`config.mk`:
```
export PLATFORM = asap7
export DESIGN_NAME = if_fetch_stage
export DESIGN_NICKNAME = d
export VERILOG_FILES = /design/src/rtl/if_fetch_stage.sv
export SDC_FILE = /design/constraint.sdc
export NUM_CORES = 1
export LEC_CHECK = 0
export BUFFER_PORTS_ARGS = -buffer_cell BUFx4_ASAP7_75t_R
export CAP_MARGIN = 10
export CORE_UTILIZATION = 35
export CORNER = TC
export DETAILED_ROUTE_END_ITERATION = 10
export PLACE_DENSITY = 0.6
export SKIP_LAST_GASP = 1
export SLEW_MARGIN = 20
export SYNTH_ARGS = -nofsm -noshare
export SYNTH_HDL_FRONTEND = slang
export SYNTH_SLANG_ARGS = --single-unit
```
`constraint.sdc`:
```
# times in ps, capacitances in fF
create_clock -name clk -period 1970 [get_ports clk]
set_input_delay 591 -clock clk [delete_from_list [all_inputs] [get_ports clk]]
set_output_delay 591 -clock clk [all_outputs]
set_load 2 [all_outputs]
```
`src/rtl/if_fetch_stage.sv`:
```
// Instruction-fetch stage: owns the fetch PC, masters the bus for one word per transaction, and
// fills the IF/ID register. Optional perf counters are built when IF_PERF_CNT_EN is defined.
module if_fetch_stage #(
  parameter int unsigned          ADDR_W   = 30,
  parameter int unsigned          DATA_W   = 32,
  parameter logic [ADDR_W-1:0]    RESET_PC = '0,
  parameter logic [DATA_W-1:0]    NOP_INSN = '0
) (
  input  logic              clk,
  input  logic              reset,
  input  logic              stall,
  input  logic              flush,
  input  logic [ADDR_W-1:0] new_pc,
  input  logic              br_taken,
  input  logic [ADDR_W-1:0] br_addr,
  output logic [ADDR_W-1:0] if_pc,
  output logic [DATA_W-1:0] if_insn,
  output logic              if_en,
  output logic              if_busy,
  output logic              bus_req_,
  input  logic              bus_grant_,
  output logic              bus_as_,
  output logic [ADDR_W-1:0] bus_addr,
  input  logic [DATA_W-1:0] bus_rd_data,
  input  logic              bus_rdy_
`ifdef IF_PERF_CNT_EN
  ,
  output logic [31:0]       perf_fetch_cnt,
  output logic [31:0]       perf_bubble_cnt
`endif
);

  typedef enum logic [1:0] {StIdle, StReq, StAccess} state_e;

  state_e              state_q, state_d;
  logic [ADDR_W-1:0]   fetch_pc_q, fetch_pc_d;
  logic [ADDR_W-1:0]   if_pc_q, if_pc_d;
  logic [DATA_W-1:0]   if_insn_q, if_insn_d;
  logic                if_en_q, if_en_d;
  logic                if_busy_q, if_busy_d;
  logic                bus_req_q, bus_req_d;
  logic                bus_as_q, bus_as_d;
  logic [ADDR_W-1:0]   bus_addr_q, bus_addr_d;
  logic                hold_valid_q, hold_valid_d;
  logic [ADDR_W-1:0]   hold_pc_q, hold_pc_d;
  logic [DATA_W-1:0]   hold_insn_q, hold_insn_d;
  logic                discard_q, discard_d;

  logic                redirect;
  logic [ADDR_W-1:0]   redirect_pc;
  logic                complete;
  logic                accept;

  always_comb begin
    // A taken branch only counts when decode is not stalled; flush always wins.
    redirect    = flush | (br_taken & ~stall);
    redirect_pc = flush ? new_pc : br_addr;
    complete    = (state_q == StAccess) & ~bus_rdy_;
    accept      = complete & ~discard_q & ~redirect;

    state_d      = state_q;
    fetch_pc_d   = fetch_pc_q;
    if_pc_d      = if_pc_q;
    if_insn_d    = if_insn_q;
    if_en_d      = if_en_q;
    hold_valid_d = hold_valid_q;
    hold_pc_d    = hold_pc_q;
    hold_insn_d  = hold_insn_q;
    discard_d    = discard_q;
    bus_addr_d   = bus_addr_q;

    unique case (state_q)
      StIdle: begin
        if (!hold_valid_q && !redirect) state_d = StReq;
      end
      StReq: begin
        if (redirect)         state_d = StIdle;
        else if (!bus_grant_) state_d = StAccess;
      end
      StAccess: begin
        // A redirected transaction must still run to completion on the bus.
        if (complete) begin
          state_d   = StIdle;
          discard_d = 1'b0;
        end else if (redirect) begin
          discard_d = 1'b1;
        end
      end
      default: state_d = StIdle;
    endcase

    if (redirect) begin
      fetch_pc_d   = redirect_pc;
      if_en_d      = 1'b0;
      if_insn_d    = NOP_INSN;
      hold_valid_d = 1'b0;
    end else begin
      if (accept) fetch_pc_d = fetch_pc_q + {{(ADDR_W-1){1'b0}}, 1'b1};
      if (stall) begin
        if (accept) begin
          hold_valid_d = 1'b1;
          hold_pc_d    = fetch_pc_q;
          hold_insn_d  = bus_rd_data;
        end
      end else if (hold_valid_q) begin
        if_en_d      = 1'b1;
        if_pc_d      = hold_pc_q;
        if_insn_d    = hold_insn_q;
        hold_valid_d = 1'b0;
      end else if (accept) begin
        if_en_d   = 1'b1;
        if_pc_d   = fetch_pc_q;
        if_insn_d = bus_rd_data;
      end else begin
        if_en_d   = 1'b0;
        if_insn_d = NOP_INSN;
      end
    end

    if (state_q == StReq && state_d == StAccess) bus_addr_d = fetch_pc_q;
    bus_req_d = (state_d == StIdle);
    bus_as_d  = (state_d != StAccess);
    if_busy_d = (state_d != StIdle);
  end

  always_ff @(posedge clk or posedge reset) begin
    if (reset) begin
      state_q      <= StIdle;
      fetch_pc_q   <= RESET_PC;
      if_pc_q      <= RESET_PC;
      if_insn_q    <= NOP_INSN;
      if_en_q      <= 1'b0;
      if_busy_q    <= 1'b0;
      bus_req_q    <= 1'b1;
      bus_as_q     <= 1'b1;
      bus_addr_q   <= '0;
      hold_valid_q <= 1'b0;
      hold_pc_q    <= '0;
      hold_insn_q  <= '0;
      discard_q    <= 1'b0;
    end else begin
      state_q      <= state_d;
      fetch_pc_q   <= fetch_pc_d;
      if_pc_q      <= if_pc_d;
      if_insn_q    <= if_insn_d;
      if_en_q      <= if_en_d;
      if_busy_q    <= if_busy_d;
      bus_req_q    <= bus_req_d;
      bus_as_q     <= bus_as_d;
      bus_addr_q   <= bus_addr_d;
      hold_valid_q <= hold_valid_d;
      hold_pc_q    <= hold_pc_d;
      hold_insn_q  <= hold_insn_d;
      discard_q    <= discard_d;
    end
  end

  assign if_pc    = if_pc_q;
  assign if_insn  = if_insn_q;
  assign if_en    = if_en_q;
  assign if_busy  = if_busy_q;
  assign bus_req_ = bus_req_q;
  assign bus_as_  = bus_as_q;
  assign bus_addr = bus_addr_q;

`ifdef IF_PERF_CNT_EN
  logic [31:0] perf_fetch_q, perf_fetch_d;
  logic [31:0] perf_bubble_q, perf_bubble_d;

  always_comb begin
    perf_fetch_d  = perf_fetch_q;
    perf_bubble_d = perf_bubble_q;
    if (accept)              perf_fetch_d  = perf_fetch_q + 32'd1;
    if (!stall && !if_en_d)  perf_bubble_d = perf_bubble_q + 32'd1;
  end

  always_ff @(posedge clk or posedge reset) begin
    if (reset) begin
      perf_fetch_q  <= '0;
      perf_bubble_q <= '0;
    end else begin
      perf_fetch_q  <= perf_fetch_d;
      perf_bubble_q <= perf_bubble_d;
    end
  end

  assign perf_fetch_cnt  = perf_fetch_q;
  assign perf_bubble_cnt = perf_bubble_q;
`else
  // No performance counters in this build.
`endif

endmodule
```
==> results of run 1 <==
## area by class of cell
type	count	area, um^2
multi-input cells	563	58.1
repair buffers	214	23.1
clock inverters	12	1.04
inverters	170	7.49
fillers	2110	225
well taps	148	4.32
flip-flops and latches	192	72.8
tie cells	192	8.40
clock buffers	20	3.72
## cells in the final DEF, fill, tap and decap left out, drive strengths merged
cell and count:
AO21 88, AOI21 4, OA22 34, AO221 1, OAI21 3, OAI22 32
NAND3 2, NAND2 131, AND4 1, OR3 19, NOR2 7, DFFASRHQN 192
AND3 9, OA211 38, BUF 234, OA21 94, AND2 48, OR5 8
XNOR2 22, OR4 17, TIEHI 192, OR2 5, INV 182
## metal layers
layer  share of wire (%)  up-vias  GRT usage, %
M7                     0        -             0
M1                     -     3763             -
M2                    40     5697          18.7
M3                    47      541          15.1
M6                     0        0             0
M5                   4.5        0          2.99
M4                   7.7      145          2.45
## metrics by stage
stage          instance area [um^2]  instances
5_1_grt                         179       1511
6_report                        179       1511
2_1_floorplan                   152       1189
4_1_cts                         177       1504
3_3_place_gp                    172       1470
3_5_place_dp                    172       1472
## power groups by stage
stage,registers [mW],logic [mW],clock network (mW)
after floorplan,0.135,0.0578,0
after global placement,0.136,0.0839,0
after detailed placement,0.136,0.0845,0
after CTS,0.134,0.0850,0.0874
after global routing,0.135,0.0896,0.0910
final,0.134,0.0847,0.0861
## path summary, 6_finish.rpt
| check | startpoint | endpoint | slack (ps) | cells after the start |
|---|---|---|---|---|
| min | if_insn[13] | if_insn[13] | 56 | 1 |
| max reg2reg | state_q[0] | hold_insn_q[5] | 1467 | 9 |
| max | flush | hold_insn_q[2] | 943 | 9 |
| min reg2reg | if_insn[13] | if_insn[13] | 56 | 1 |
| min in group asynchronous | reset | bus_addr[6] | 508 | 2 |
| max in group asynchronous | reset | bus_as_ | 1229 | 4 |
## cell families (layout without fill, tap and decap cells)
logic type | Yosys count | in the layout | share of synthesized area, %
XOR/XNOR | 22 | 22 | 2.46
flip-flops | 192 | 192 | 50.6
buffers and inverters | 242 | 416 | 8.90
AO/OA/AOI/OAI | 294 | 294 | 22.5
AND/OR/NAND/NOR | 247 | 247 | 15.5
other | 1 | 192 | 0.0304
## flip-flops by register name, indices dropped and copies added (netlist names)
signal        count
if_pc            30
if_busy           1
state_q           2
if_en             1
hold_valid_q      1
bus_as_           1
if_insn          32
hold_pc_q        30
fetch_pc_q       30
hold_insn_q      32
discard_q         1
bus_addr         30
bus_req_          1
## critical path: cells and delay by family
| family | cells | cell delay, ps |
|---|---|---|
| buf+inv | 6 | 273 |
| simple gates | 2 | 138 |
| compound gates | 1 | 30 |
==> results.tsv, run 1 <==
stage	metric	value	unit
logic_synthesis	synth_top_cell_by_area	DFFASRHQNx1	
clock_tree	tritoncts	done	
logic_synthesis	ys_ff_latch	192	
sta	drv_slew	0	
clock_tree	postCtsSetupBuffers	0	
detailed_routing	drt-total-wl	3.24	mm
clock_tree	clk_latency	89	ps
detailed_routing	dr.pass1.iters	4	
final_layout	area_delta_synth_final	24.5	%
setup_path	slowest_delay	120	ps
final_layout	diodes	0	
power_and_ir_drop	p_total	0.305	mW
power_and_ir_drop	power.share.clock	28.2	%
detailed_routing	wl_m2	1.31	mm
sta	fin_tns_setup	0	ps
placement	hpwlAfterDp	2.23	mm
grt	grt_first_pass_wirelength	5.04	mm
clock_tree	root_buffer	BUFx4	
sta	fin_skew	6.04	ps
logic_synthesis	ys_top_cells_by_count	DFFASRHQNx1, INVx1, NAND2x1, OA21x2, AO21x1	
placement	place_congestion	0.553	
sta	slew_headroom	23.6	%
clock_tree	ctsLongestPathBuffers	2	
logic_synthesis	async_flop_share	100	%
sta	setup_slack	943	ps
detailed_routing	ant_nets	0	
logic_synthesis	synth_most_common_cell	DFFASRHQNx1	
clock_tree	cts_resized	0	
clock_tree	clkSinkCount	192	
die	initial_core_util	35.6	%
sta	min_period_over_period	52.1	%
logic_synthesis	synth.area.top_cells	DFFASRHQNx1, NAND2x1, OA21x2	
power_and_ir_drop	internal_power	0.210	mW
power_and_ir_drop	switching_share	31.1	%
setup_path	crit_chain	BUFx4 -> INVx1 -> NAND2x1 -> BUFx3 -> OR2x2 -> BUFx3 -> BUFx16f -> BUFx16f -> OA21x2	
detailed_routing	avgRoutedWirePerCell	2.14	um
sta	worstMarginPinSlew	245	ps
placement	numPortBuffers	194	
logic_synthesis	synth_flop_cell	DFFASRHQNx1	
sta	period_needed	1027	ps
logic_synthesis	syn_area_per_cell	0.144	um^2
sta	grt_setup_unrepaired	false	
power_and_ir_drop	power_leakage	138	nW
die	die_w	22.3	um
die	die_area	496	um^2
flow_run	max-cap-violations	0	
final_layout	nets	1449	
sta	hold_viol	0	
power_and_ir_drop	combPwrFrac	27.8	%
sta	fmax	0.974	GHz
logic_synthesis	synth_warnings	1	
clock_tree	path_clk_slew	18	ps
final_layout	drive_gt1_share	36.0	%
logic_synthesis	ys_types	27	
setup_path	critPathMaxFanout	47	
logic_synthesis	syn_area	144	um^2
setup_path	slowest_stage	OR2x2	
logic_synthesis	ys_seq_area_share	50.6	%
clock_tree	cts_hold_buf	0	
clock_tree	cts.htree.levels	4	
power_and_ir_drop	vdd_drop_max	0.499	mV
placement	dp_slack	831	ps
sta	setup_viol	0	
hold_path	worstHoldPathType	flip-flop to flip-flop	
detailed_routing	wl_m3	1.53	mm
power_and_ir_drop	seqPwrFrac	44.0	%
setup_path	cp.required	2033	ps
setup_path	cp-end-kind	flip-flop	
die	ios	195	
detailed_routing	num_vias	10100	
detailed_routing	route.m4.wl	250	um
grt	track_usage	7.97	%
setup_path	start_kind	input port	
die	core_area	404	um^2
final_layout	fin_util	44.3	%
die	rows	74	
clock_tree	cts-buffers-inserted	17	
setup_path	path_class	input port to flip-flop	
logic_synthesis	synthCells	998	
detailed_routing	drc	0	
setup_path	cp.arrival	1090	ps
grt	grt_pass1_vias	9202	
power_and_ir_drop	p_per_area	1700	mW/mm^2
grt	grt_overflow	0	
grt	grt_max_degree	103	
logic_synthesis	synth_top_area_share	50.6	%
power_and_ir_drop	power_switching	0.0947	mW
sta	whs	56.1	ps
detailed_routing	avgViaCountPerCell	6.71	
die	die_height	22.3	um
run_status	status	completed	
detailed_routing	initialDrtViolationCount	315	
Note: power is estimated with default switching activity, not from simulation.
==> run 2, diff against run 1 <==
--- a/config.mk
+++ b/config.mk
@@ -5,12 +5,13 @@
 export SDC_FILE = /design/constraint.sdc
 export NUM_CORES = 1
 export LEC_CHECK = 0
+export ABC_AREA = 1
 export BUFFER_PORTS_ARGS = -buffer_cell BUFx4_ASAP7_75t_R
 export CAP_MARGIN = 10
 export CORE_UTILIZATION = 35
 export CORNER = TC
 export DETAILED_ROUTE_END_ITERATION = 10
-export PLACE_DENSITY = 0.6
+export PLACE_DENSITY = 0.59
 export SKIP_LAST_GASP = 1
 export SLEW_MARGIN = 20
 export SYNTH_ARGS = -nofsm -noshare
==> constraint.sdc (replaced) <==
# times in ps, capacitances in fF
create_clock -name clk -period 970 [get_ports clk]
set_input_delay 291 -clock clk [delete_from_list [all_inputs] [get_ports clk]]
set_output_delay 291 -clock clk [all_outputs]
set_load 2 [all_outputs]
==> run 2 against run 1 <==
Power increased by 120%. Critical path depth decreased by 2. Clock skew increased by 0.67 ps. Global-route usage increased by 0.24 points. Register-to-register slack got worse by 880 ps. Die area increased by 7.4%. Clock power increased by 120%. Final cell count increased by 7.5%. Cell area increased by 5.3%. Area after synthesis increased by 8.2%. Flip-flop and latch count unchanged. Sequential share of layout area decreased by 2.0 points.
==> results.tsv, run 2 <==
stage	metric	value	unit
run_status	status	completed	
hold_path	hold_start	if_pc[21]	
clock_tree	clkSinkCount	192	
placement	numPortBuffers	194	
setup_path	slowest_stage	NOR2x2	
sta	period_needed	680	ps
logic_synthesis	ys_seq_area_share	46.8	%
hold_path	worstHoldPathType	flip-flop to flip-flop	
setup_path	cp.arrival	754	ps
logic_synthesis	synth_warnings	1	
logic_synthesis	ys_types	36	
grt	grt_pass1_vias	9808	
power_and_ir_drop	power_leakage	139	nW
logic_synthesis	ys_top_cells_by_count	DFFASRHQNx1, INVx1, NOR2x1, AO21x1, NAND2x1	
clock_tree	ctsLongestPathBuffers	2	
clock_tree	cts-buffers-inserted	17	
power_and_ir_drop	switching_share	33.3	%
logic_synthesis	synthCells	1111	
die	die_w	23.1	um
sta	grt_setup_unrepaired	false	
sta	min_period_over_period	70.1	%
logic_synthesis	synth_flop_cell	DFFASRHQNx1	
logic_synthesis	synth_most_common_cell	DFFASRHQNx1	
final_layout	nFillCells	2251	
clock_tree	postCtsSetupBuffers	0	
placement	dp.cells	1591	
sta	slew_headroom	26.0	%
hold_path	whs_path_depth	1	
detailed_routing	avgRoutedWirePerCell	2.20	um
grt	grt_first_pass_wirelength	5.53	mm
final_layout	final_common_cell	BUFx4	
flow_run	max-cap-violations	0	
final_layout	ff_latch_area	72.8	um^2
grt	grt_max_degree	125	
clock_tree	clk_latency	90	ps
clock_tree	tritoncts	done	
sta	setup_viol	0	
die	rows	77	
setup_path	startpoint	flush	
final_layout	nets	1557	
detailed_routing	num_vias	10700	
setup_path	worstReg2RegEnd	if_insn[20]	
die	initial_core_util	35.6	%
detailed_routing	dr.pass1.iters	4	
power_and_ir_drop	power.share.clock	28.2	%
setup_path	slowest_delay	96	ps
setup_path	critPathMaxFanout	34	
grt	grt_overflow	0	
sta	fmax	1.47	GHz
setup_path	cp.required	1044	ps
setup_path	reg2reg_depth	4	
placement	place_congestion	0.564	
power_and_ir_drop	power_switching	0.225	mW
setup_path	path_class	input port to flip-flop	
sta	whs	55.6	ps
power_and_ir_drop	vdd_drop_max	1.54	mV
placement	hpwlAfterDp	2.54	mm
sta	worstMarginPinSlew	237	ps
sta	hold_viol	0	
logic_synthesis	async_flop_share	100	%
power_and_ir_drop	internal_power	0.449	mW
final_layout	multi_input_area	67.6	um^2
sta	fin_tns_setup	0	ps
setup_path	r2r-start	hold_valid_q	
die	ios	195	
setup_path	cp-end-kind	flip-flop	
final_layout	drive_gt1_share	22.2	%
logic_synthesis	synth_top_cell_by_area	DFFASRHQNx1	
sta	drv_slew	0	
final_layout	area_delta_synth_final	21.2	%
logic_synthesis	synth.area.top_cells	DFFASRHQNx1, NOR2x1, AO21x1	
power_and_ir_drop	combPwrFrac	27.9	%
logic_synthesis	synth_top_area_share	46.8	%
detailed_routing	avgViaCountPerCell	6.59	
clock_tree	cts.htree.levels	4	
setup_path	ff2ff_setup_slack	587	ps
clock_tree	cts_hold_buf	0	
setup_path	start_kind	input port	
detailed_routing	drt-total-wl	3.57	mm
final_layout	diodes	0	
power_and_ir_drop	seqPwrFrac	44.0	%
clock_tree	root_buffer	BUFx4	
final_layout	instances_no_fill	1625	
detailed_routing	drc	0	
die	die_area	533	um^2
logic_synthesis	ys_ff_latch	192	
die	core_area	437	um^2
die	die_height	23.1	um
power_and_ir_drop	p_per_area	3580	mW/mm^2
logic_synthesis	syn_area	156	um^2
logic_synthesis	syn_area_per_cell	0.140	um^2
setup_path	crit_chain	BUFx4 -> AO21x2 -> INVx2 -> NAND2x2 -> NOR2x2 -> AOI22x1 -> OAI21x1	
detailed_routing	initialDrtViolationCount	182	
final_layout	final_cell_mix	BUFx4, DFFASRHQNx1, TIEHIx1	
detailed_routing	ant_nets	0	
clock_tree	cts_resized	0	
sta	fin_skew	6.71	ps
setup_path	endpoint	if_insn[20]	
grt	track_usage	8.21	%
clock_tree	path_clk_slew	18	ps
run 2: cell types whose count changed after synthesis, moves of 20 or more:
cell,previous run,this run
AND2x2,48,28
AO21x1,88,161
AOI22x1,0,40
BUFx2,68,30
NAND2x1,131,98
NOR2x1,7,163
OA211x2,38,9
OA21x2,94,5
OA22x2,34,0
OAI21x1,3,87
OAI22x1,32,2
XNOR2x2,21,1
run 2: cells by family (layout without fill, tap and decap cells):
logic type | Yosys count | count (layout) | share of synthesized area (%)
other | 1 | 192 | 0.0281
xor gates and xnor gates | 9 | 9 | 0.928
DFF | 192 | 192 | 46.8
buffers and inverters | 242 | 411 | 9.68
AOI/OAI and AO/OA | 324 | 324 | 22.1
and+or+nand+nor | 343 | 343 | 20.5
run 2: worst min-delay path by stage:
| stage | endpoint |
|---|---|
| 2_1_floorplan | if_pc[1] |
| 3_3_place_gp | if_pc[1] |
| 3_5_place_dp | if_pc[21] |
| 4_1_cts | if_pc[21] |
| 5_1_grt | if_pc[21] |
| 6_report | if_pc[21] |
run 2: final cells by class:
| class | count | share of cell area [%] |
|---|---|---|
| flip-flops and latches | 192 | 38.6 |
| multi-input cells | 676 | 35.9 |
| repair buffers | 203 | 11.4 |
| tie cells | 192 | 4.46 |
| inverters | 176 | 4.19 |
| well taps | 154 | 2.38 |
| clock buffers | 21 | 2.19 |
| clock inverters | 11 | 0.836 |
run 2: critical path: cells and delay by family:
kind,cells,cell delay (ps)
AOI/OAI and AO/OA,3,144
buffers and inverters,2,110
and+or+nand+nor,2,166
run 2: per-stage QoR:
step	worst slack [ps]	area, um^2	power [mW]	utilization, %
4_1_cts	303	188	0.679	42.9
6_report	290	188	0.674	43.1
3_5_place_dp	216	182	0.490	41.6
3_3_place_gp	219	182	0.489	41.6
2_1_floorplan	312	164	0.423	-
5_1_grt	282	188	0.700	43.1
run 2: per-layer routing:
metal  routed length (um)  track usage [%]  vias up
M1                      -                -     4017
M2                   1540             21.1     5979
M3                   1590             14.6      580
M4                    296             2.36      132
M5                    143             2.68        0
M6                      0                0        0
M7                      0                0        -
run 2: power groups by stage:
stage	sequential [mW]	combinational (mW)	clock, mW
6_report	0.296	0.188	0.190
5_1_grt	0.300	0.199	0.201
4_1_cts	0.297	0.189	0.193
3_5_place_dp	0.302	0.188	0
3_3_place_gp	0.302	0.187	0
2_1_floorplan	0.296	0.127	0
==> run 3, diff against run 2 <==
==> constraint.sdc (replaced) <==
# times in ps, capacitances in fF
create_clock -name clk -period 680 [get_ports clk]
set_input_delay 204 -clock clk [delete_from_list [all_inputs] [get_ports clk]]
set_output_delay 204 -clock clk [all_outputs]
set_load 2 [all_outputs]
==> run 3 against run 2 <==
Routed wire length is essentially flat. First-iteration DRC count grew 35%. Critical path depth grew 1. Sequential power grew 43%. Clock skew grew 3.6 ps. Highest routed layer unchanged.
==> results.tsv, run 3 (synthesis gave the netlist of run 2 again) <==
stage	metric	value	unit
run_status	status	completed	
detailed_routing	initialDrtViolationCount	245	
final_layout	nets	1566	
grt	grt_max_degree	125	
setup_path	start_kind	input port	
power_and_ir_drop	p_per_area	5050	mW/mm^2
setup_path	cp-end-kind	flip-flop	
die	ios	195	
die	die_height	23.1	um
placement	hpwlAfterDp	2.58	mm
final_layout	diodes	0	
clock_tree	clkSinkCount	192	
clock_tree	ctsLongestPathBuffers	2	
die	core_area	437	um^2
clock_tree	clk_latency	93	ps
sta	setup_viol	0	
die	die_w	23.1	um
placement	dp_slack	142	ps
grt	grt_pass1_vias	9698	
sta	hold_viol	0	
detailed_routing	drc	0	
sta	fin_tns_setup	0	ps
clock_tree	tritoncts	done	
setup_path	cp.arrival	533	ps
detailed_routing	ant_nets	0	
detailed_routing	drt-total-wl	3.57	mm
setup_path	critPathMaxFanout	32	
final_layout	area_delta_synth_final	21.3	%
grt	track_usage	8.30	%
placement	numPortBuffers	194	
final_layout	final_cell_mix	BUFx4, DFFASRHQNx1, TIEHIx1	
clock_tree	cts_hold_buf	0	
final_layout	final_common_cell	BUFx4	
sta	fmax	2.21	GHz
clock_tree	cts.htree.levels	4	
detailed_routing	avgViaCountPerCell	6.53	
sta	drv_slew	0	
clock_tree	path_clk_slew	17	ps
final_layout	fin_util	43.2	%
sta	slew_headroom	26.0	%
clock_tree	root_buffer	BUFx4	
grt	grt_first_pass_wirelength	5.48	mm
setup_path	cp.required	760	ps
die	rows	77	
final_layout	drive_gt1_share	22.5	%
hold_path	worstHoldPathType	flip-flop to flip-flop	
sta	fin_skew	10.3	ps
flow_run	max-cap-violations	0	
clock_tree	cts-buffers-inserted	17	
sta	min_period_over_period	66.6	%
sta	worstMarginPinSlew	237	ps
sta	grt_setup_unrepaired	false	
power_and_ir_drop	vdd_drop_max	1.86	mV
clock_tree	postCtsSetupBuffers	0	
die	initial_core_util	35.6	%
setup_path	path_class	input port to flip-flop	
grt	grt_overflow	0	
detailed_routing	avgRoutedWirePerCell	2.19	um
clock_tree	cts_resized	0	
sta	period_needed	453	ps
sta	setup_slack	227	ps
die	die_area	533	um^2
detailed_routing	dr.pass1.iters	4	
detailed_routing	num_vias	10600	
power_and_ir_drop	power_leakage	142	nW
placement	place_congestion	0.560	
-- run 3: cell types whose count changed in the layout (fill, tap and decap cells not counted) --
| cell | delta |
|---|---|
| BUFx3 | +7 |
| INVx5 | -3 |
| INVx6 | -3 |
| BUFx6f | +2 |
| BUFx8 | +2 |
| BUFx10 | +1 |
| BUFx2 | +1 |
| CKINVDCx5p33 | -1 |
| CKINVDCx6p67 | -1 |
-- run 3: per-stage QoR --
| step | hold slack, ps | cells | instance area, um^2 | power [mW] |
|---|---|---|---|---|
| finish | 56.3 | 1630 | 189 | 0.952 |
| global route | 58.6 | 1630 | 189 | 0.990 |
| CTS | 57.0 | 1626 | 187 | 0.962 |
| detailed placement | 57.2 | 1598 | 182 | 0.699 |
| global placement | 57.0 | 1598 | 182 | 0.697 |
| floorplan | 54.8 | 1302 | 164 | 0.604 |
-- run 3: final cells by class --
| cell class | count | area [um^2] |
|---|---|---|
| fill | 2263 | 248 |
| inverter | 176 | 7.90 |
| tie | 192 | 8.40 |
| multi-input combinational | 676 | 67.6 |
| tap | 154 | 4.49 |
| clock buffer | 25 | 4.75 |
| sequential | 192 | 72.8 |
| timing repair buffer | 212 | 22.4 |
| clock inverter | 3 | 0.248 |
-- run 3: critical path, cell delays in order --
cell and delay (ps):
BUFx4 24, INVx2 13, AO21x2 25, INVx2 30
NAND2x2 58, NOR2x2 96, AOI22x1 47, OAI21x1 15
-- run 3: per-layer routing --
metal | vias to the layer above | global-route usage, % | wire length [um]
M5 | 0 | 2.69 | 136
M3 | 580 | 14.7 | 1610
M7 | - | 0 | 0
M2 | 5896 | 20.5 | 1490
M4 | 130 | 3.26 | 328
M6 | 0 | 0 | 0
M1 | 4031 | - | -
-- run 3: final timing paths --
path,start,endpoint,slack (ps),cells after the start
worst max register to register,hold_valid_q,if_pc[16],274,6
min in group asynchronous,reset,if_insn[28],128,2
worst min-delay path,if_pc[13],if_pc[13],56,1
max in group asynchronous,reset,bus_addr[18],400,3
worst min register to register,if_pc[13],if_pc[13],56,1
worst max-delay path,stall,if_insn[19],227,8
-- run 3: power by group --
| group | total [mW] | switching, mW | internal, mW |
|---|---|---|---|
| sequential | 0.423 | 0.0529 | 0.370 |
| combinational | 0.267 | 0.131 | 0.136 |
| clock | 0.262 | 0.117 | 0.144 |
| total | 0.952 | 0.302 | 0.650 |
